File: src/rtl/dvi_rx_monitor.sv
// dvi_rx_monitor: receive-side monitor for a 12-bit DDR DVI link.
// Rebuilds 24-bit pixels from rise/fall half-words, measures line and frame
// timing, sums active pixels per frame and declares lock once the timing is stable.
// Ports:
//   clk, reset_n                      pixel clock, async active-low reset
//   d_rise {G[3:0],B}, d_fall {R,G[7:4]}, hsync, vsync, de   link inputs
//   pix_valid, pix_rgb, pix_x, pix_y, frame_start            1-cycle pixel stream
//   h_total, h_active, h_sync_w                              last line measurement
//   v_total, v_active, v_sync_w                              last frame measurement
//   frame_sum, sum_valid                                     per-frame pixel sum
//   locked                                                   timing stable
module dvi_rx_monitor #(
    parameter int LOCK_FRAMES = 2,
    parameter int CNT_W       = 12
) (
    input  logic             clk,
    input  logic             reset_n,
    input  logic [11:0]      d_rise,
    input  logic [11:0]      d_fall,
    input  logic             hsync,
    input  logic             vsync,
    input  logic             de,
    output logic             pix_valid,
    output logic [23:0]      pix_rgb,
    output logic [CNT_W-1:0] pix_x,
    output logic [CNT_W-1:0] pix_y,
    output logic             frame_start,
    output logic [CNT_W-1:0] h_total,
    output logic [CNT_W-1:0] h_active,
    output logic [CNT_W-1:0] h_sync_w,
    output logic [CNT_W-1:0] v_total,
    output logic [CNT_W-1:0] v_active,
    output logic [CNT_W-1:0] v_sync_w,
    output logic [31:0]      frame_sum,
    output logic             sum_valid,
    output logic             locked
);
    localparam logic [CNT_W-1:0] MAX = '1;
    localparam logic [CNT_W-1:0] ONE = {{(CNT_W-1){1'b0}}, 1'b1};
    localparam int MW = $clog2(LOCK_FRAMES + 1);
    localparam logic [MW-1:0] LOCK_TGT = MW'(LOCK_FRAMES - 1);

    typedef enum logic [1:0] {IDLE, MEASURE, LOCKED} state_t;

    function automatic logic [CNT_W-1:0] sat_inc(input logic [CNT_W-1:0] v);
        return (&v) ? v : v + 1'b1;
    endfunction

    logic             r_hs, r_vs, r_de, r_first, r_line_de;
    logic [CNT_W-1:0] r_hcnt, r_hact, r_hsw, r_vcnt, r_vact, r_vsw;
    logic [31:0]      r_acc;
    logic [CNT_W-1:0] r_p_htot, r_p_hact, r_p_hsw, r_p_vtot, r_p_vact, r_p_vsw;
    logic             r_p_ok, r_dirty;
    state_t           r_state;
    logic [MW-1:0]    r_match_cnt;

    logic             w_hs_rise, w_vs_rise, w_de_rise, w_first;
    logic [23:0]      w_pix;
    logic [CNT_W-1:0] w_f_htot, w_f_hact, w_f_hsw, w_f_vtot, w_f_vact, w_f_vsw;
    logic             w_sat, w_same, w_line_bad, w_dirty, w_match;
    logic [MW-1:0]    w_cnt_inc;

    assign w_hs_rise = hsync & ~r_hs;
    assign w_vs_rise = vsync & ~r_vs;
    assign w_de_rise = de & ~r_de;
    assign w_first   = r_first | w_vs_rise;
    assign w_pix     = {d_fall, d_rise};

    // Frame measurement as it stands at this edge: a line ending on the same
    // cycle as the vsync rise belongs to the frame that is closing. h_active
    // tracks the last line that carried de so blanking lines do not zero it.
    assign w_f_htot = w_hs_rise ? r_hcnt : h_total;
    assign w_f_hact = (w_hs_rise & r_line_de) ? r_hact : h_active;
    assign w_f_hsw  = w_hs_rise ? r_hsw : h_sync_w;
    assign w_f_vtot = w_hs_rise ? sat_inc(r_vcnt) : r_vcnt;
    assign w_f_vact = (w_hs_rise & r_line_de) ? sat_inc(r_vact) : r_vact;
    assign w_f_vsw  = r_vsw;

    assign w_sat = (w_f_htot == MAX) | (w_f_hact == MAX) | (w_f_hsw == MAX) |
                   (w_f_vtot == MAX) | (w_f_vact == MAX) | (w_f_vsw == MAX);
    assign w_same = (w_f_htot == r_p_htot) & (w_f_hact == r_p_hact) & (w_f_hsw == r_p_hsw) &
                    (w_f_vtot == r_p_vtot) & (w_f_vact == r_p_vact) & (w_f_vsw == r_p_vsw);

    // Per-line check while locked; h_active only matters on lines carrying de.
    assign w_line_bad = w_hs_rise & ((r_hcnt != r_p_htot) | (r_hcnt == MAX) |
                        (r_line_de & ((r_hact != r_p_hact) | (r_hact == MAX))));
    // A frame that saw a bad line can neither match nor serve as a reference.
    assign w_dirty   = r_dirty | ((r_state == LOCKED) & w_line_bad);
    assign w_match   = w_same & ~w_sat & r_p_ok & ~w_dirty;
    assign w_cnt_inc = r_match_cnt + 1'b1;

    always_ff @(posedge clk or negedge reset_n) begin
        if (!reset_n) begin
            r_hs        <= 1'b0;
            r_vs        <= 1'b0;
            r_de        <= 1'b0;
            r_first     <= 1'b0;
            r_line_de   <= 1'b0;
            r_hcnt      <= '0;
            r_hact      <= '0;
            r_hsw       <= '0;
            r_vcnt      <= '0;
            r_vact      <= '0;
            r_vsw       <= '0;
            r_acc       <= '0;
            pix_valid   <= 1'b0;
            pix_rgb     <= '0;
            pix_x       <= '0;
            pix_y       <= '0;
            frame_start <= 1'b0;
            h_total     <= '0;
            h_active    <= '0;
            h_sync_w    <= '0;
            v_total     <= '0;
            v_active    <= '0;
            v_sync_w    <= '0;
            frame_sum   <= '0;
            sum_valid   <= 1'b0;
        end else begin
            r_hs        <= hsync;
            r_vs        <= vsync;
            r_de        <= de;
            pix_valid   <= de;
            pix_rgb     <= w_pix;
            frame_start <= w_de_rise & w_first;
            r_first     <= w_de_rise ? 1'b0 : w_first;
            if (w_de_rise) begin
                pix_x <= '0;
                pix_y <= w_first ? '0 : sat_inc(pix_y);
            end else if (de) begin
                pix_x <= sat_inc(pix_x);
            end
            if (w_hs_rise) begin
                h_total   <= r_hcnt;
                h_sync_w  <= r_hsw;
                h_active  <= w_f_hact;
                r_hcnt    <= ONE;
                r_hsw     <= ONE;
                r_hact    <= de ? ONE : '0;
                r_line_de <= de;
                r_vcnt    <= w_f_vtot;
                r_vact    <= w_f_vact;
                r_vsw     <= vsync ? sat_inc(r_vsw) : r_vsw;
            end else begin
                r_hcnt    <= sat_inc(r_hcnt);
                r_hsw     <= hsync ? sat_inc(r_hsw) : r_hsw;
                r_hact    <= de ? sat_inc(r_hact) : r_hact;
                r_line_de <= r_line_de | de;
            end
            // The hsync rise coinciding with a vsync rise opens the new
            // frame's sync pulse, so it seeds the new v_sync_w count.
            if (w_vs_rise) begin
                v_total   <= w_f_vtot;
                v_active  <= w_f_vact;
                v_sync_w  <= w_f_vsw;
                r_vcnt    <= '0;
                r_vact    <= '0;
                r_vsw     <= w_hs_rise ? ONE : '0;
                sum_valid <= (r_state != IDLE);
                frame_sum <= (r_state != IDLE) ? r_acc : frame_sum;
                r_acc     <= de ? 32'(w_pix) : '0;
            end else begin
                sum_valid <= 1'b0;
                r_acc     <= de ? r_acc + 32'(w_pix) : r_acc;
            end
        end
    end

    always_ff @(posedge clk or negedge reset_n) begin
        if (!reset_n) begin
            r_state     <= IDLE;
            r_match_cnt <= '0;
            locked      <= 1'b0;
            r_dirty     <= 1'b0;
            r_p_ok      <= 1'b0;
            r_p_htot    <= '0;
            r_p_hact    <= '0;
            r_p_hsw     <= '0;
            r_p_vtot    <= '0;
            r_p_vact    <= '0;
            r_p_vsw     <= '0;
        end else begin
            r_dirty <= w_vs_rise ? 1'b0 : w_dirty;
            if (w_vs_rise) begin
                r_p_htot <= w_f_htot;
                r_p_hact <= w_f_hact;
                r_p_hsw  <= w_f_hsw;
                r_p_vtot <= w_f_vtot;
                r_p_vact <= w_f_vact;
                r_p_vsw  <= w_f_vsw;
                r_p_ok   <= ~w_dirty;
            end
            case (r_state)
                IDLE: begin
                    if (w_vs_rise) r_state <= MEASURE;
                end
                MEASURE: begin
                    if (w_vs_rise & w_match) begin
                        r_match_cnt <= w_cnt_inc;
                        if (w_cnt_inc >= LOCK_TGT) begin
                            r_state <= LOCKED;
                            locked  <= 1'b1;
                        end
                    end else if (w_vs_rise) begin
                        r_match_cnt <= '0;
                    end
                end
                LOCKED: begin
                    if (w_line_bad | (w_vs_rise & ~w_match)) begin
                        r_state     <= MEASURE;
                        r_match_cnt <= '0;
                        locked      <= 1'b0;
                    end
                end
                default: begin
                    r_state <= IDLE;
                    locked  <= 1'b0;
                end
            endcase
        end
    end
endmodule

File: config.mk
export PLATFORM = ihp-sg13g2
export DESIGN_NAME = dvi_rx_monitor
export DESIGN_NICKNAME = d
export VERILOG_FILES = /design/src/rtl/dvi_rx_monitor.sv
export SDC_FILE = /design/constraint.sdc
export NUM_CORES = 1
export LEC_CHECK = 0
export BUFFER_PORTS_ARGS = -buffer_cell sg13g2_buf_2
export CORE_MARGIN = 22
export CORE_UTILIZATION = 54
export CTS_CLUSTER_SIZE = 6
export DETAILED_ROUTE_END_ITERATION = 16
export GPL_ROUTABILITY_DRIVEN = 1
export PLACE_DENSITY = 0.79
export SYNTH_ARGS = -nofsm -noshare
export SYNTH_HDL_FRONTEND = slang
export SYNTH_SLANG_ARGS = --single-unit
File: constraint.sdc
create_clock -name clk -period 2.15 [get_ports clk]
set_clock_uncertainty 0.2 [all_clocks]
set_input_delay 0.1075 -clock clk [delete_from_list [all_inputs] [get_ports clk]]
set_output_delay 0.1075 -clock clk [all_outputs]
set_load 0.01 [all_outputs]
==> results.md, run 1 <==
- Counting I/O delays and the setup requirement, the final critical path takes 2.65 ns.
- In the finished design, the share of the clock period the worst path needs comes to 1.23.
- The inserted tap cell count is 0.
- The net count reported at finish is 2298.
- Dividing the detail-routed wire length by the instance count gives 29.2 um.
- For this run, the register share of the synthesized area comes to 0.496.
- The number of vias per cell is 6.41.
- The number of clock sinks seen by CTS is 306.
- For this run, the slowest stage of the critical path takes 0.20 ns.
- For the worst flop-to-flop path, the logic depth is 16.
- Summed over all nets, the half-perimeter wirelength after detailed placement is 48600 um.
- Summing all non-filler instances in the final layout gives an area of 37100 um^2.
- Measured against its own limit, the worst slew margin works out to 0.833.
- The CTS tree is built.
- The worst setup path is launched from a flip-flop.
- The library cell used as clock root buffer is buf_8.
- The worst-path cell with the longest stage delay is nor4_1.
- The Metal3 wire length is 27400 um.
- Timing would allow up to 378 MHz.
- Once layout is complete, the cells apart from fillers number 2272.
- The max-fanout violation count is 0.
- In the final layout, the registers with the most flip-flops are frame_sum x32, r_acc x32, pix_rgb x24.
- The flow ran to the end, but the final reports show violations.
- The detailed router finished its first iteration with 938 violations.
- The hold violation total from the final report is 0.
- The post-synthesis instance total is 1752.
- The netlist area before placement is 30200 um^2.
- Entering global routing, the biggest net connects 9 pins.
- The floorplan step defined a core boundary enclosing 55300 um^2.
- The worst-path maximum fanout is 4.
- The slew at the pin closest to its max-slew limit is 0.419 ns.
- The proportion of layout cells with a drive suffix above 1 is 0.164.
- The worst hold path was traced through 2 stages.
- In the global route stage, overall resource usage came out at 0.107.
- Counting the fill cells in the layout gives 2424.
- The wire length of the first global-routing pass is 100000 um.
- Including well taps, the total number of placed cells is 2128.
- The number of antenna violations at the first check in global routing is 0.
- The number of global-route vias before repair is 14400.
- For this block, the routed nets add up to 66300 um of wire.
- The buffer levels on the longest clock path is 3.
- The clock insertion delay at the later pin of the skew report is 0.34 ns.
- The max-slew violation total from the final report is 0.
- The post-layout total power is 18.8 mW.
- The number of optimization iterations in the first detailed-route pass is 5.
- The horizontal die dimension is 281 um.
- The total of warnings raised by yosys is 1.
- Summing over every cut layer, the via total after detailed routing is 14600.
- The number of port buffers is 184.
- The total number of placement rows is 62.
- The power density normalized to cell area is 506 nW/um^2.
- The clock edge transition at the registers on the reported setup and hold paths is 0.03 ns.
- The weighted congestion reported at the end of routability-driven placement is 0.542.
- For this configuration, the core starts out at a cell density of 0.546.
- The startpoint-to-endpoint class of the critical path is flip-flop to flip-flop.
- Data on the critical path is required at its endpoint by 2.15 ns.
- Prior to clock tree synthesis, the placed netlist has a worst setup slack of -0.391 ns.
- In the routed design, unresolved DRC markers number 0.
- Across the VDD grid, the largest voltage drop is 10100 uV.
- The total inserted antenna cells is 0.
- Across all hold checks on the routed design, the worst slack comes to 0.0532 ns.
- The worst setup margin is -0.496 ns.
- The synthesized area per cell is 17.3 um^2.
- The placed standard-cell area is 33100 um^2.
- After detailed routing, the wire length on Metal2 is 35500 um.
- The total of endpoints with negative setup slack in the final report is 20.
- Summed over all cells, the static leakage comes to 1450 nW.
- The number of nets in the synthesized netlist is 1781.
- The max-cap check violation count is 0.
- The I/O pin count is 185.
- The area enclosed by the die boundary is 78700 um^2.
- Summed over all layers, the global routing overflow is 0.
- In this run, CTS created clock tree buffers numbering 60.
- Setup slack on the worst reg-to-reg path comes out at -0.50 ns.
- The checks that failed: negative setup slack.
- The number of distinct standard cells referenced by the synthesized netlist is 39.
- Setup repair after global routing could not meet its margin everywhere.
- Compared with the post-synthesis result, the final layout area differs by 22.7%.
- The critical path goes through buf_8 > nand3b_1 > buf_4 > buf_4 > mux2_1 > xnor2_1 > nand4_1 > nor4_1 > nand3_1 > or4_1 > nor4_2 > buf_2 > buf_8 > nand2b_1 > a221oi_1 > a21o_1.
- Summed over all nets, wire length on Metal4 after detailed routing comes to 3400 um.
- The worst hold path class is input port to flip-flop.
- Among all flip-flop cells after synthesis, the most frequent one is dfrbpq_1.
- The flip-flop and latch count after synthesis is 306.
- The worst setup path is captured at a flip-flop.
- The number of H-tree branching levels is 3.
- At the worst endpoint, the arrival time is 2.65 ns.
- In this run the remaining antenna-violating nets after routing total 0.
- The vertical die dimension is 281 um.
## through the flow
step / setup TNS [ns] / util
2_1_floorplan: -0.520 / -
3_3_place_gp: -1.38 / 0.597
3_5_place_dp: -2.48 / 0.597
4_1_cts: -2.27 / 0.664
5_1_grt: -4.70 / 0.670
6_report: -2.75 / 0.670
## where the power goes
group | switching, mW | total, mW | internal, mW
combinational | 1.85 | 3.57 | 1.72
clock | 1.89 | 5.95 | 4.05
sequential | 0.475 | 9.25 | 8.78
total | 4.22 | 18.8 | 14.5
## metal layers
| metal | part of all wire | track usage | vias to the layer above |
|---|---|---|---|
| Metal3 | 0.41 | 0.158 | 566 |
| Metal5 | 0.000060 | 0 | - |
| Metal1 | - | - | 7189 |
| Metal2 | 0.54 | 0.279 | 6804 |
| Metal4 | 0.051 | 0.00315 | 2 |
## cells in the mapped netlist (32+ instances only)
master,number,area share
a21o_1,37,0.016
buf_1,162,0.039
xor2_1,74,0.036
mux2_1,137,0.082
nand2_1,113,0.027
a22oi_1,32,0.011
nand3_1,66,0.020
inv_1,72,0.013
o21ai_1,120,0.036
nand4_1,52,0.019
and2_1,37,0.011
a21oi_1,65,0.020
xnor2_1,77,0.037
nor2_1,164,0.039
dfrbpq_1,306,0.50
## worst max-delay path, delay by kind of cell (launching register included)
family / cells / cell delay [ns]
AOI/OAI and AO/OA: 2 / 0.33
xor gates and xnor gates: 1 / 0.11
buffers and inverters: 5 / 0.51
DFF: 1 / 0.19
muxes: 1 / 0.16
and+or+nand+nor: 7 / 1.01
## layout by cell type, fill, tap and decap left out, types with 59 or more instances in the layout
cell        n
nor2_1    160
nand3_1    66
o21ai_1   120
a21oi_1    60
dfrbpq_1  301
inv_1      72
xnor2_1    77
nand2_1   109
xor2_1     74
buf_1     404
buf_16     59
mux2_1    137
buf_2     226
## layout make-up
class | instances | area, um^2 | share of cell area
flip-flops and latches | 306 | 15000 | 0.405
multi-input cells | 1145 | 12900 | 0.349
repair buffers | 684 | 5980 | 0.161
clock buffers | 65 | 2750 | 0.0742
inverters | 72 | 392 | 0.0106
## logic make-up (layout without fill, tap and decap cells)
kind of cell | after synthesis | count (layout) | share of synthesized area
AO/OA/AOI/OAI | 274 | 274 | 0.0922
XOR/XNOR | 151 | 151 | 0.0725
multiplexers | 139 | 139 | 0.0842
flip-flops | 306 | 306 | 0.496
buffers and inverters | 301 | 821 | 0.0827
AND/OR/NAND/NOR | 581 | 581 | 0.173
## path summary, 6_finish.rpt
kind                            start        endpoint
setup / recovery                 r_hs  r_match_cnt[1]
min in group asynchronous     reset_n        pix_y[6]
hold / removal             d_rise[11]     pix_rgb[11]
max in group asynchronous     reset_n     r_p_vact[6]
setup reg to reg                 r_hs  r_match_cnt[1]
hold reg to reg              pix_x[9]        pix_x[9]
## repair_timing
action,4_1_cts,5_1_grt
pin swaps,28,53
setup buffers,38,20
resized for setup,22,50
endpoints found under the setup margin,17,36
hold buffers,29,1
hold endpoints to repair,72,1
Note: power is estimated with default switching activity, not from simulation.
==> run 2, diff against run 1 <==
Settings changed: ABC_AREA set to 1, CORE_UTILIZATION 54 to 53.
==> results.md, run 2 <==
- The clock insertion delay at the later pin of the skew report came to 0.33 ns (was 0.34 ns).
- The sequential fraction of the synthesis area is 0.552 (was 0.496).
- The data arrival at the endpoint of the critical path was 3.34 ns (was 2.65 ns).
- The pin count of the biggest net entering global routing is 9 (unchanged).
- The hold violation total from the final report was 0 (unchanged).
- The number of vias per cell is 6.30 (was 6.41).
- The register share of total power is 0.499 (was 0.493).
- The vertical die dimension is 270 um (was 281 um).
- Among the stages of the critical path, the cell type that occurs most often is nand2_2.
- The share of total power consumed by net switching came to 0.221 (was 0.225).
- The CTS tree is built (unchanged).
- The peak supply drop came to 11800 uV (was 10100 uV).
- The final wirelength came to 77900 um (was 66300 um).
- The capturing element type of the critical path is a flip-flop (unchanged).
- The number of buffers created by CTS is 60 (unchanged).
- The library cell used as clock root buffer is buf_8 (unchanged).
- The detailed-placement wirelength estimate is 49700 um (was 48600 um).
- The critical register-to-register path startpoint is r_acc[0] (was r_hs).
- The global route total overflow is 0 (unchanged).
- The design internal power was 13.8 mW (was 14.5 mW).
- Biggest registers after layout: frame_sum x32, r_acc x32, pix_rgb x24 (unchanged).
- The number of H-tree branching levels is 3 (unchanged).
- The number of distinct standard cells referenced by the synthesized netlist is 30 (was 39).
- RSZ-0062 raised after global routing: true (unchanged).
- The I/O pin count is 185 (unchanged).
- The global router's overall resource usage is 0.139 (was 0.107).
- The worst slack at placement is -1.13 ns (was -0.391 ns).
- The slew at the pin closest to its max-slew limit is 0.388 ns (was 0.419 ns).
- The hold path startpoint is d_rise[2] (was d_rise[11]).
- The worst reg-to-reg setup slack is -1.18 ns (was -0.50 ns).
- The total of endpoints with negative setup slack in the final report is 31 (was 20).
- The initial core utilization is 0.538 (was 0.546).
- Cell types occupying the most area after synthesis: dfrbpq_1 55%, nand2_1 7.8%, nor2_1 6.2% (was dfrbpq_1 50%, mux2_1 8.2%, nor2_1 3.9%).
- The area of the core is 50400 um^2 (was 55300 um^2).
- The number of inserted filler cells in the final layout is 1953 (was 2424).
- The area used by multi-input combinational logic is 10800 um^2 (was 12900 um^2).
- The most repeated cell in the gate-level netlist after synthesis is dfrbpq_1 (unchanged).
- The inserted tap cell count is 0 (unchanged).
- The total inserted antenna cells was 0 (unchanged).
- The commonest non-fill, non-tap cell in the layout is buf_1 (unchanged).
- The area used by sequential logic in the layout is 15000 um^2 (about the same).
- Top library cells by usage in the layout, fill and taps aside: 614 x buf_1, 303 x dfrbpq_1, 251 x nand2_1 (was 404 x buf_1, 301 x dfrbpq_1, 226 x buf_2).
- The leakage power total is 1130 nW (was 1450 nW).
- The launch point of the critical path is r_acc[0] (was r_hs).
- The end-of-flow core utilization was 0.748 (was 0.670).
- The sum of negative setup slack is -21.19 ns (was -2.75 ns).
- The number of global-route vias before repair is 16800 (was 14400).
- The routed length per placed instance is 28.9 um (was 29.2 um).
- The clock edge transition at the registers on the reported setup and hold paths came to 0.03 ns (about the same).
- The number of optimization iterations in the first detailed-route pass was 6 (was 5).
- The worst-path cell with the longest stage delay is dfrbpq_1 (was nor4_1).
- The critical path required time came to 2.16 ns (was 2.15 ns).
- The share of total power in combinational logic is 0.165 (was 0.190).
- The via count was 17000 (was 14600).
- The post-synthesis instance total is 1775 (was 1752).
- The post-synthesis net count is 1804 (was 1781).
- The max-fanout violation count is 0 (unchanged).
- The net count reported at finish came to 2719 (was 2298).
- The worst hold path class was input port to flip-flop (unchanged).
- The total number of placement rows is 59 (was 62).
- The worst setup margin is -1.18 ns (was -0.496 ns).
- The flip-flop and latch count after synthesis is 306 (unchanged).
- The weighted congestion reported at the end of routability-driven placement is 0.565 (was 0.542).
- The number of clock sinks seen by CTS was 306 (unchanged).
- The largest area contributor in the netlist is dfrbpq_1 (unchanged).
- The headroom to the max-slew limit is 0.845 (was 0.833).
- The max-cap check violation count is 0 (unchanged).
- The count of buffer and inverter cells on the critical path is 2 (was 5).
- The total of warnings raised by yosys is 1 (unchanged).
- The number of port buffers came to 184 (unchanged).
- Status: finished with violations (unchanged).
- The proportion of layout cells with a drive suffix above 1 is 0.186 (was 0.164).
- Most used standard cells in the synthesized netlist: 306 x dfrbpq_1, 293 x nand2_1, 252 x inv_1 (was 306 x dfrbpq_1, 164 x nor2_1, 162 x buf_1).
- The area growth from synthesis to final layout is 39.0% (was 22.7%).
- The wire length of the first global-routing pass is 120000 um (was 100000 um).
- The count of routing violations after the opening detailed-route iteration came to 1394 (was 938).
- The horizontal die dimension was 270 um (was 281 um).
- The top-area cell type share of the netlist area came to 0.552 (was 0.496).
- The synthesized area per cell is 15.3 um^2 (was 17.3 um^2).
- The clock group share of total power is 0.336 (was 0.317).
- The main flop type after synthesis is dfrbpq_1 (unchanged).
- The worst-path maximum fanout is 5 (was 4).
- The biggest cell delay along the critical path is 0.18 ns (was 0.20 ns).
- The final routed DRC violation total is 0 (unchanged).
- The power density normalized to cell area is 469 nW/um^2 (was 506 nW/um^2).
- The max-slew violation total from the final report is 0 (unchanged).
- The switching power total is 3.91 mW (was 4.22 mW).
- The netlist area before placement is 27100 um^2 (was 30200 um^2).
- The fraction of the cycle the final worst path needs is 1.55 (was 1.23).
- The area enclosed by the die boundary is 73100 um^2 (was 78700 um^2).
- The buffer levels on the longest clock path is 3 (unchanged).
- The gate family responsible for the most delay along the worst path was simple AND/OR/NAND/NOR gates (unchanged).
- The post-detailed-route count of antenna-violating nets came to 0 (unchanged).
- The number of antenna violations at the first check in global routing is 0 (unchanged).
- The kind of start point of the critical path is a flip-flop (unchanged).
- The shortest clock period the worst path allows after layout was 3.33 ns (was 2.65 ns).
- Violated checks: negative setup slack (unchanged).
- The fmax came to 300 MHz (was 378 MHz).
- The startpoint-to-endpoint class of the critical path was flip-flop to flip-flop (unchanged).
## run 2: cell count changes in the layout (fill, tap and decap cells not counted), sizes merged, moves of 12 or more
cell	previous run	this run
buf	719	944
nand2b	16	42
nor2	166	244
inv	72	254
and2	37	6
o21ai	120	103
a21o	38	4
a21oi	70	145
mux2	138	9
nand2	114	314
nand4	52	36
xor2	74	23
nor3	33	45
xnor2	77	37
## run 2: cells by family (layout without fill, tap and decap cells)
| family | Yosys count | in the layout | synth area share |
|---|---|---|---|
| compound gates | 302 | 302 | 0.106 |
| xor+xnor | 60 | 60 | 0.0321 |
| buf+inv | 312 | 1230 | 0.0687 |
| flops | 306 | 306 | 0.552 |
| mux | 9 | 9 | 0.00602 |
| simple gates | 786 | 786 | 0.235 |
## run 2: final cells by class
cell class | count | share of cell area
clock buffer | 65 | 0.0729
inverter | 254 | 0.0381
timing repair buffer | 911 | 0.204
sequential | 306 | 0.397
multi-input combinational | 1157 | 0.287
## run 2: stage by stage
stage | total power [mW] | hold WS [ns] | instance area (um^2) | std cells
2_1_floorplan | 9.90 | -0.0603 | 27200 | 1775
3_3_place_gp | 11.0 | 0.0182 | 32500 | 2464
3_5_place_dp | 11.1 | 0.0198 | 32500 | 2465
4_1_cts | 17.6 | 0.0278 | 38100 | 2835
5_1_grt | 18.3 | 0.0289 | 37700 | 2693
6_report | 17.7 | 0.0386 | 37700 | 2693
## run 2: power groups by stage
stage / Combinational (mW) / Clock (mW) / Sequential [mW]
global placement: 2.15 / 0 / 8.81
floorplan: 1.06 / 0 / 8.84
finish: 2.91 / 5.96 / 8.83
global route: 3.24 / 6.15 / 8.87
detailed placement: 2.24 / 0 / 8.83
CTS: 2.93 / 5.92 / 8.78
## run 2: final timing paths
kind	end	cells past startpoint
min in group asynchronous	frame_sum[14]	2
max in group asynchronous	r_p_hsw[7]	5
hold / removal	r_acc[2]	5
setup / recovery	r_acc[31]	26
hold reg to reg	frame_sum[29]	2
setup reg to reg	r_acc[31]	26
## run 2: metal layers
metal | share of wire | up-vias | routed length [um] | GRT usage
Metal1 | - | 7854 | - | -
Metal2 | 0.51 | 7931 | 39800 | 0.363
Metal3 | 0.38 | 1148 | 29800 | 0.186
Metal4 | 0.11 | 21 | 8250 | 0.0313
Metal5 | 0.0013 | - | 100 | 0
## run 2: timing repair
action,4_1_cts,5_1_grt
gates resized for setup,66,144
setup buffers,281,57
endpoints found under the setup margin,32,102
pin swaps,34,74
gates cloned,0,0
hold buffers,31,4
hold endpoints to repair,67,5
## run 2: tightest hold or removal path, delay by kind of cell
kind                      cells  cell delay [ns]
buffers and inverters         2             0.16
xor gates and xnor gates      1             0.10
AOI/OAI and AO/OA             1             0.09
and+or+nand+nor               1             0.07
==> run 3, diff against run 2 <==
Settings changed: CORE_UTILIZATION 53 to 55, PLACE_DENSITY 0.79 to 0.78.
Clock period 2.15 ns to 3.2 ns, I/O delays scaled along.
==> results.md, run 3 (same netlist as run 2, synthesis figures left out) <==
- The final wirelength came to 58300 um (was 77900 um).
- Status: complete, no violations (was finished with violations).
- Biggest registers after layout: frame_sum x32, r_acc x32, pix_rgb x24 (unchanged).
- The library cell used as clock root buffer was buf_8 (unchanged).
- The I/O pin count is 185 (unchanged).
- The headroom to the max-slew limit is 0.841 (was 0.845).
- The total number of placement rows is 58 (was 59).
- The total inserted antenna cells is 0 (unchanged).
- The launch point of the critical path is hsync (was r_acc[0]).
- The number of global-route vias before repair is 13000 (was 16800).
- The inserted tap cell count came to 0 (unchanged).
- The routed length per placed instance is 27.1 um (was 28.9 um).
- The leakage power total is 1220 nW (was 1130 nW).
- The number of antenna violations at the first check in global routing came to 0 (unchanged).
- The end-of-flow core utilization is 0.678 (was 0.748).
- The max-cap check violation count is 0 (unchanged).
- The peak supply drop is 7860 uV (was 11800 uV).
- The data arrival at the endpoint of the critical path was 3.11 ns (was 3.34 ns).
- The max-slew violation total from the final report is 0 (unchanged).
- The total Metal4 wirelength after detailed routing is 2680 um (was 8250 um).
- The hold violation total from the final report is 0 (unchanged).
- The number of vias per cell was 6.27 (was 6.30).
- The Metal3 wire length is 25300 um (was 29800 um).
- The startpoint-to-endpoint class of the critical path is input port to flip-flop (was flip-flop to flip-flop).
- The area enclosed by the die boundary is 70800 um^2 (was 73100 um^2).
- The global router's overall resource usage is 0.106 (was 0.139).
- The proportion of layout cells with a drive suffix above 1 is 0.155 (was 0.186).
- The area growth from synthesis to final layout is 21.4% (was 39.0%).
- The area of the core is 48600 um^2 (was 50400 um^2).
- The post-detailed-route count of antenna-violating nets is 0 (unchanged).
- The number of optimization iterations in the first detailed-route pass is 7 (was 6).
- The share of total power consumed by net switching is 0.201 (was 0.221).
- The pin count of the biggest net entering global routing is 9 (unchanged).
- The count of routing violations after the opening detailed-route iteration is 863 (was 1394).
- The number of H-tree branching levels came to 3 (unchanged).
- The clock group share of total power is 0.354 (was 0.336).
- The post-route Metal2 wirelength was 30300 um (was 39800 um).
- The switching power total came to 2.25 mW (was 3.91 mW).
- The critical path required time is 3.20 ns (was 2.16 ns).
- The horizontal die dimension was 266 um (was 270 um).
- The fraction of the cycle the final worst path needs is 0.972.
- The number of buffers created by CTS is 60 (unchanged).
- The critical register-to-register path startpoint is r_hs (was r_acc[0]).
- The final routed DRC violation total came to 0 (unchanged).
- The register share of total power was 0.530 (was 0.499).
- The power density normalized to cell area is 340 nW/um^2 (was 469 nW/um^2).
- The final cell count without fillers is 2150 (was 2693).
- The buffer levels on the longest clock path came to 3 (unchanged).
- The design internal power is 8.96 mW (was 13.8 mW).
- The share of total power in combinational logic is 0.116 (was 0.165).
- The worst hold path class is input port to asynchronous set/reset pin (was input port to flip-flop).
- The global route total overflow is 0 (unchanged).
- The net count reported at finish is 2176 (was 2719).
- The clock insertion delay at the later pin of the skew report is 0.33 ns (about the same).
- The number of cells in the design after placement came to 2028 (was 2465).
- The total of endpoints with negative setup slack in the final report came to 0 (was 31).
- The via count is 13500 (was 17000).
- The commonest non-fill, non-tap cell in the layout was dfrbpq_1 (was buf_1).
- The vertical die dimension is 266 um (was 270 um).
- The wire length of the first global-routing pass is 88900 um (was 120000 um).
- The kind of start point of the critical path is an input port (was flip-flop).
- The CTS tree is built (unchanged).
- Top library cells by usage in the layout, fill and taps aside: 305 x dfrbpq_1, 288 x nand2_1, 249 x inv_1 (was 614 x buf_1, 303 x dfrbpq_1, 251 x nand2_1).
- The routed design could run at a clock period as short as 3.11 ns.
- The initial core utilization was 0.558 (was 0.538).
- The clock edge transition at the registers on the reported setup and hold paths is 0.02 ns (was 0.03 ns).
- RSZ-0062 raised after global routing: true (unchanged).
- The area used by multi-input combinational logic came to 10400 um^2 (was 10800 um^2).
- The area used by sequential logic in the layout is 15000 um^2 (about the same).
- The number of port buffers was 184 (unchanged).
- The number of clock sinks seen by CTS came to 306 (unchanged).
- The worst-path maximum fanout is 6 (was 5).
- The detailed-placement wirelength estimate is 44000 um (was 49700 um).
- The capturing element type of the critical path is a flip-flop (unchanged).
- The weighted congestion reported at the end of routability-driven placement is 0.567 (was 0.565).
- The max-fanout violation count was 0 (unchanged).
- The number of inserted filler cells in the final layout is 2244 (was 1953).
- The slew at the pin closest to its max-slew limit is 0.399 ns (was 0.388 ns).
- Timing would allow up to 321 MHz.
-- run 3: repair_timing --
action	CTS	global route
resized for setup	1	53
hold buffers	27	0
pin swaps	0	24
setup buffers	0	32
hold endpoints to repair	64	0
setup endpoints to repair	1	14
-- run 3: area by class of cell --
type,count,share of cell area
inverters,254,0.0423
flip-flops and latches,306,0.455
multi-input cells,1157,0.317
clock buffers,65,0.0835
repair buffers,368,0.102
-- run 3: path summary, 6_finish.rpt --
check,slack [ns],to,cells after the start
worst max-delay path,0.09,r_match_cnt[1],22
worst min-delay path,0.05,frame_sum[16],2
worst max register to register,0.15,r_match_cnt[1],20
worst min register to register,0.08,r_acc[28],2
max in group asynchronous,1.93,pix_y[1],5
min in group clk,0.07,r_hs,1
-- run 3: metrics by stage --
stage	hold slack [ns]	setup slack [ns]	area (um^2)	power (mW)	setup TNS [ns]
5_1_grt	0.0242	-0.0159	33000	11.5	-0.0453
6_report	0.0455	0.0894	33000	11.2	0
4_1_cts	0.00449	0.0551	32500	11.2	0
3_5_place_dp	0.0653	-0.000966	29300	7.19	-0.000966
3_3_place_gp	0.0655	0.120	29300	7.15	0
2_1_floorplan	-0.00777	0.731	27100	6.65	0
-- run 3: power by group through the flow --
stage                     clock network, mW  logic (mW)  registers, mW
after floorplan                           0       0.709           5.94
after global placement                    0        1.19           5.96
after detailed placement                  0        1.23           5.97
after CTS                              3.97        1.26           5.93
after global routing                   4.12        1.45           5.97
final                                  3.97        1.31           5.94
-- run 3: layer usage --
layer | part of all wire | vias up | global-route usage
Metal5 | 0.00082 | - | 0
Metal4 | 0.046 | 7 | 0.00173
Metal3 | 0.43 | 486 | 0.164
Metal2 | 0.52 | 6243 | 0.271
Metal1 | - | 6734 | -
-- run 3: worst max-delay path: stages --
cell and delay, ns:
dlygate4sd3_1 0.38, inv_1 0.07, nor2_2 0.14, buf_2 0.13
buf_8 0.08, buf_8 0.07, nand2_1 0.05, o21ai_1 0.09
o21ai_1 0.19, nor4_2 0.13, nand4_1 0.20, nor4_2 0.24
nand4_1 0.20, nor4_2 0.18, nand4_1 0.18, nor3_2 0.14
nand2_2 0.07, nor2_2 0.06, o21ai_1 0.09, a221oi_1 0.12
nand2_1 0.08, o21ai_1 0.04
